==> src/rtl/des_debounce.sv <==
// rtl/des_debounce.sv - Input synchroniser and debouncer for a raw, bouncing level input.
module des_debounce #(
    parameter int SYNC_STAGES     = 2,
    parameter int DEBOUNCE_CYCLES = 4
) (
    input  logic clk,
    input  logic rst,
    input  logic in,
    output logic out,
    output logic busy
);

    typedef enum logic {
        ST_STABLE = 1'b0,
        ST_COUNT  = 1'b1
    } state_t;

    localparam logic [7:0] LP_LAST = 8'(DEBOUNCE_CYCLES - 1);

    logic [SYNC_STAGES-1:0] r_sync;
    logic                   w_sync;
    state_t                 r_state;
    state_t                 w_state_nxt;
    logic [7:0]             r_cnt;
    logic [7:0]             w_cnt_nxt;
    logic                   r_out;
    logic                   w_out_nxt;

    // Plain flop chain: no logic between stages so metastability can settle.
    always_ff @(posedge clk or negedge rst) begin
        if (!rst) begin
            r_sync <= '0;
        end else begin
            r_sync <= {r_sync[SYNC_STAGES-2:0], in};
        end
    end

    assign w_sync = r_sync[SYNC_STAGES-1];

    always_ff @(posedge clk or negedge rst) begin
        if (!rst) begin
            r_state <= ST_STABLE;
            r_cnt   <= 8'd0;
            r_out   <= 1'b0;
        end else begin
            r_state <= w_state_nxt;
            r_cnt   <= w_cnt_nxt;
            r_out   <= w_out_nxt;
        end
    end

    always_comb begin
        w_state_nxt = r_state;
        w_cnt_nxt   = r_cnt;
        w_out_nxt   = r_out;
        case (r_state)
            ST_STABLE: begin
                if (w_sync != r_out) begin
                    w_state_nxt = ST_COUNT;
                    w_cnt_nxt   = 8'd1;
                end else begin
                    w_cnt_nxt   = 8'd0;
                end
            end
            ST_COUNT: begin
                // Any return to the current level throws away the partial count.
                if (w_sync == r_out) begin
                    w_state_nxt = ST_STABLE;
                    w_cnt_nxt   = 8'd0;
                end else if (r_cnt == LP_LAST) begin
                    w_state_nxt = ST_STABLE;
                    w_cnt_nxt   = 8'd0;
                    w_out_nxt   = w_sync;
                end else begin
                    w_cnt_nxt   = r_cnt + 8'd1;
                end
            end
            default: begin
                w_state_nxt = ST_STABLE;
                w_cnt_nxt   = 8'd0;
            end
        endcase
    end

    assign out  = r_out;
    assign busy = (r_state == ST_COUNT);

endmodule

==> config.mk <==
export PLATFORM = ihp-sg13g2
export DESIGN_NAME = des_debounce
export DESIGN_NICKNAME = d
export VERILOG_FILES = /design/src/rtl/des_debounce.sv
export SDC_FILE = /design/constraint.sdc
export NUM_CORES = 1
export LEC_CHECK = 0
export ABC_CLOCK_PERIOD_IN_PS = 2600
export BUFFER_PORTS_ARGS = -buffer_cell sg13g2_buf_2
export CAP_MARGIN = 25
export CORE_AREA = 30 30 93 96
export CTS_CLUSTER_DIAMETER = 60
export DETAILED_ROUTE_END_ITERATION = 8
export DIE_AREA = 0 0 123 126
export PLACE_DENSITY = 0.48
export SLEW_MARGIN = 20
export SYNTH_ARGS = -nofsm -noshare
export SYNTH_HDL_FRONTEND = slang
export SYNTH_SLANG_ARGS = --single-unit
export TNS_END_PERCENT = 10
==> constraint.sdc <==
create_clock -name clk -period 2.6 [get_ports clk]
set_input_delay 0.26 -clock clk [delete_from_list [all_inputs] [get_ports clk]]
set_output_delay 0.26 -clock clk [all_outputs]
set_load 0.01 [all_outputs]
==> reports/metrics.csv <==
stage,metric,value,unit
final_layout,syn2layout_area_growth,7.303,%
placed_design,placedCellCount,53,
final_layout,final_nets,61,
final_layout,drive_above_1_share,0.1607,
route,dr_total_vias,370,
clock_tree,ctsHoldBuffers,0,
critical_path,worstSetupPathType,flop to flop,
final_layout,mostFrequentLayoutCell,dfrbpq_1,
timing,final.min_clock_period,0.9405,ns
grt,grt_max_degree,8,
die,die_w,123,um
die,n_tap_cell,0,
die,pin_count,5,
critical_path,worst_setup_path_end_kind,flop,
die,initial_utilization,0.2416,
route,wl_metal2,775,um
route,wl_metal3,494,um
power_and_ir_drop,p_per_area,423.5,nW/um^2
final_layout,antenna_cells,0,
synth,synth_fp_nets,51,
timing,fin_hold_ws,0.1774,ns
route,wire_per_inst,23.02,um
synth,synth_area,968.9,sq um
timing,slew_headroom,0.9265,
synth,ys_seq_elements,12,
placed_design,placed_area,1012,sq um
clock_tree,cts_setup_buffers,0,
critical_path,crit_slowest_cell,or4_1,
critical_path,timing.critical_path.fanout_max,6,
power_and_ir_drop,power,440.3,uW
final_layout,fill_cells,274,
clock_tree,cts_resized,0,
timing,fin_ws,1.659,ns
placed_design,dp_hpwl,966.5,um
final_layout,final_area,1040,sq um
grt,grt.overflow.total,0,
route,postRouteAntennaNets,0,
critical_path,crit_arrival,1.00,ns
clock_tree,cts_buffers,3,
synth,ys_types,19,
timing,fmax,1.063,GHz
timing,tightestPinTransition,0.1843,ns
die,rows,17,
timing,totalNegativeSetupSlack,0,ns
critical_path,critPathLaunchType,flop,
power_and_ir_drop,comb_power_share,0.155,
run,cap_violations,0,
power_and_ir_drop,p_leak,189.3,nW
synth,synth_seq_area_share,0.6067,
route,drt_iter0_drc,15,
grt,grt_pass1_vias,360,
route,drcViolationCount,0,
hold_path,hold_class,input pin to flop,
timing,fin_skew,0.002678,ns
critical_path,critPathRequiredTime,2.65,ns
route,routed_via_density,6.607,
grt,antenna_found_initial,0,
route,wl,1.289,mm
placed_design,routabilityCongestion,0.4531,
power_and_ir_drop,vdd_drop_max,0.8183,mV
critical_path,crit_chain,or4_1 > nor4_2 > mux2_1,
die,die_h,126,um
clock_tree,clkLatencyLatePin,0.16,ns
route,firstDrtPassIters,3,
placed_design,dp_slack,1.678,ns
placed_design,io_buffers,4,
clock_tree,cts_tree,done,
synth,syn_avg_cell_area,20.19,sq um
power_and_ir_drop,clkPwrFrac,0.131,
status,status,finished clean,
power_and_ir_drop,p_int,344.9,uW
synth,syn-instance-count,48,
timing,slew_violations,0,
timing,fin_crit_sh,0.3617,
grt,grt.total_usage,0.01289,
timing,drv_fanout,0,
grt,grt_pass1_wl,2.145,mm
synth,yosys_warnings,1,
final_layout,final_cells,56,
power_and_ir_drop,p_switching,95.23,uW
clock_tree,cts_sinks,12,
clock_tree,cts_buffer_depth,2,
die,core,4010,sq um
final_layout,final_cell_mix,"dfrbpq_1 (12), buf_2 (7), nor3_1 (5)",
clock_tree,clkTransAtPathRegs,0.06,ns
route,routed-wl-metal4,19,um
power_and_ir_drop,switching_share,0.2163,
final_layout,utilization,0.2593,
timing,hold_viol,0,
clock_tree,root_buffer,buf_2,
timing,setup_viol,0,
power_and_ir_drop,power_frac_seq,0.714,
die,dieArea,15500,sq um
timing,rsz0062_at_grt,false,
critical_path,worst_path_largest_cell_delay,0.24,ns
clock_tree,cts-htree-levels,1,
-- synth_stat cells, drive strengths merged --
cell / instances / area share
a21oi: 3 / 0.028
nor3: 5 / 0.047
xor2: 2 / 0.030
or2: 1 / 0.0094
mux2: 2 / 0.037
nor4: 1 / 0.022
dfrbpq: 12 / 0.61
or4: 1 / 0.015
o21ai: 1 / 0.0094
xnor2: 3 / 0.045
and4: 1 / 0.015
nand4: 2 / 0.022
nand2: 2 / 0.019
nand3: 2 / 0.019
inv: 4 / 0.022
nor2: 4 / 0.030
a21o: 1 / 0.013
nand2b: 1 / 0.0094
-- layer usage --
layer   vias up  global-route usage  share of wire
Metal3        4             0.01756           0.38
Metal5        -                   0              0
Metal4        0                   0          0.015
Metal2      172             0.03645           0.60
Metal1      194                   -              -
-- worst paths after layout --
kind / startpoint / to / slack (ns) / cells after the start
setup / recovery: r_cnt[4] / out / 1.66 / 3
hold / removal: in / r_sync[0] / 0.18 / 1
setup reg to reg: r_cnt[4] / out / 1.66 / 3
hold reg to reg: r_sync[0] / r_sync[1] / 0.20 / 0
max in group asynchronous: rst / out / 2.02 / 2
min in group asynchronous: rst / r_cnt[1] / 0.32 / 1
-- power by group through the flow --
| stage | Clock, mW | Sequential [mW] | Combinational, mW |
|---|---|---|---|
| 3_3_place_gp | 0 | 0.319 | 0.0713 |
| 2_1_floorplan | 0 | 0.317 | 0.0431 |
| 5_1_grt | 0.0668 | 0.318 | 0.0759 |
| 4_1_cts | 0.0620 | 0.314 | 0.0694 |
| 3_5_place_dp | 0 | 0.319 | 0.0683 |
| 6_report | 0.0578 | 0.314 | 0.0681 |
-- registers in the layout, summed over array words and instances, names as in the netlist --
register and count:
out 1, busy 1, r_cnt 8, r_sync 2
-- cells by family after synthesis --
group                     after synthesis  synth area share
xor gates and xnor gates                5           0.07491
DFF                                    12            0.6067
and+or+nand+nor                        20            0.2079
buffers and inverters                   4           0.02247
muxes                                   2           0.03745
AOI/OAI and AO/OA                       5           0.05056
-- cell type report --
| cell class | instances | area (sq um) | share of cell area |
|---|---|---|---|
| Sequential cell | 12 | 587.9 | 0.5654 |
| Inverter | 4 | 21.77 | 0.02094 |
| Multi-Input combinational cell | 32 | 359.3 | 0.3455 |
| Clock buffer | 3 | 27.22 | 0.02618 |
| Timing Repair Buffer | 5 | 43.55 | 0.04188 |
-- worst max-delay path: cells and delay by family (launching register included) --
kind	cells	cell delay (ns)
AND/OR/NAND/NOR	2	0.41
multiplexers	1	0.19
flip-flops	1	0.23
Note: power is estimated with default switching activity, not from simulation.
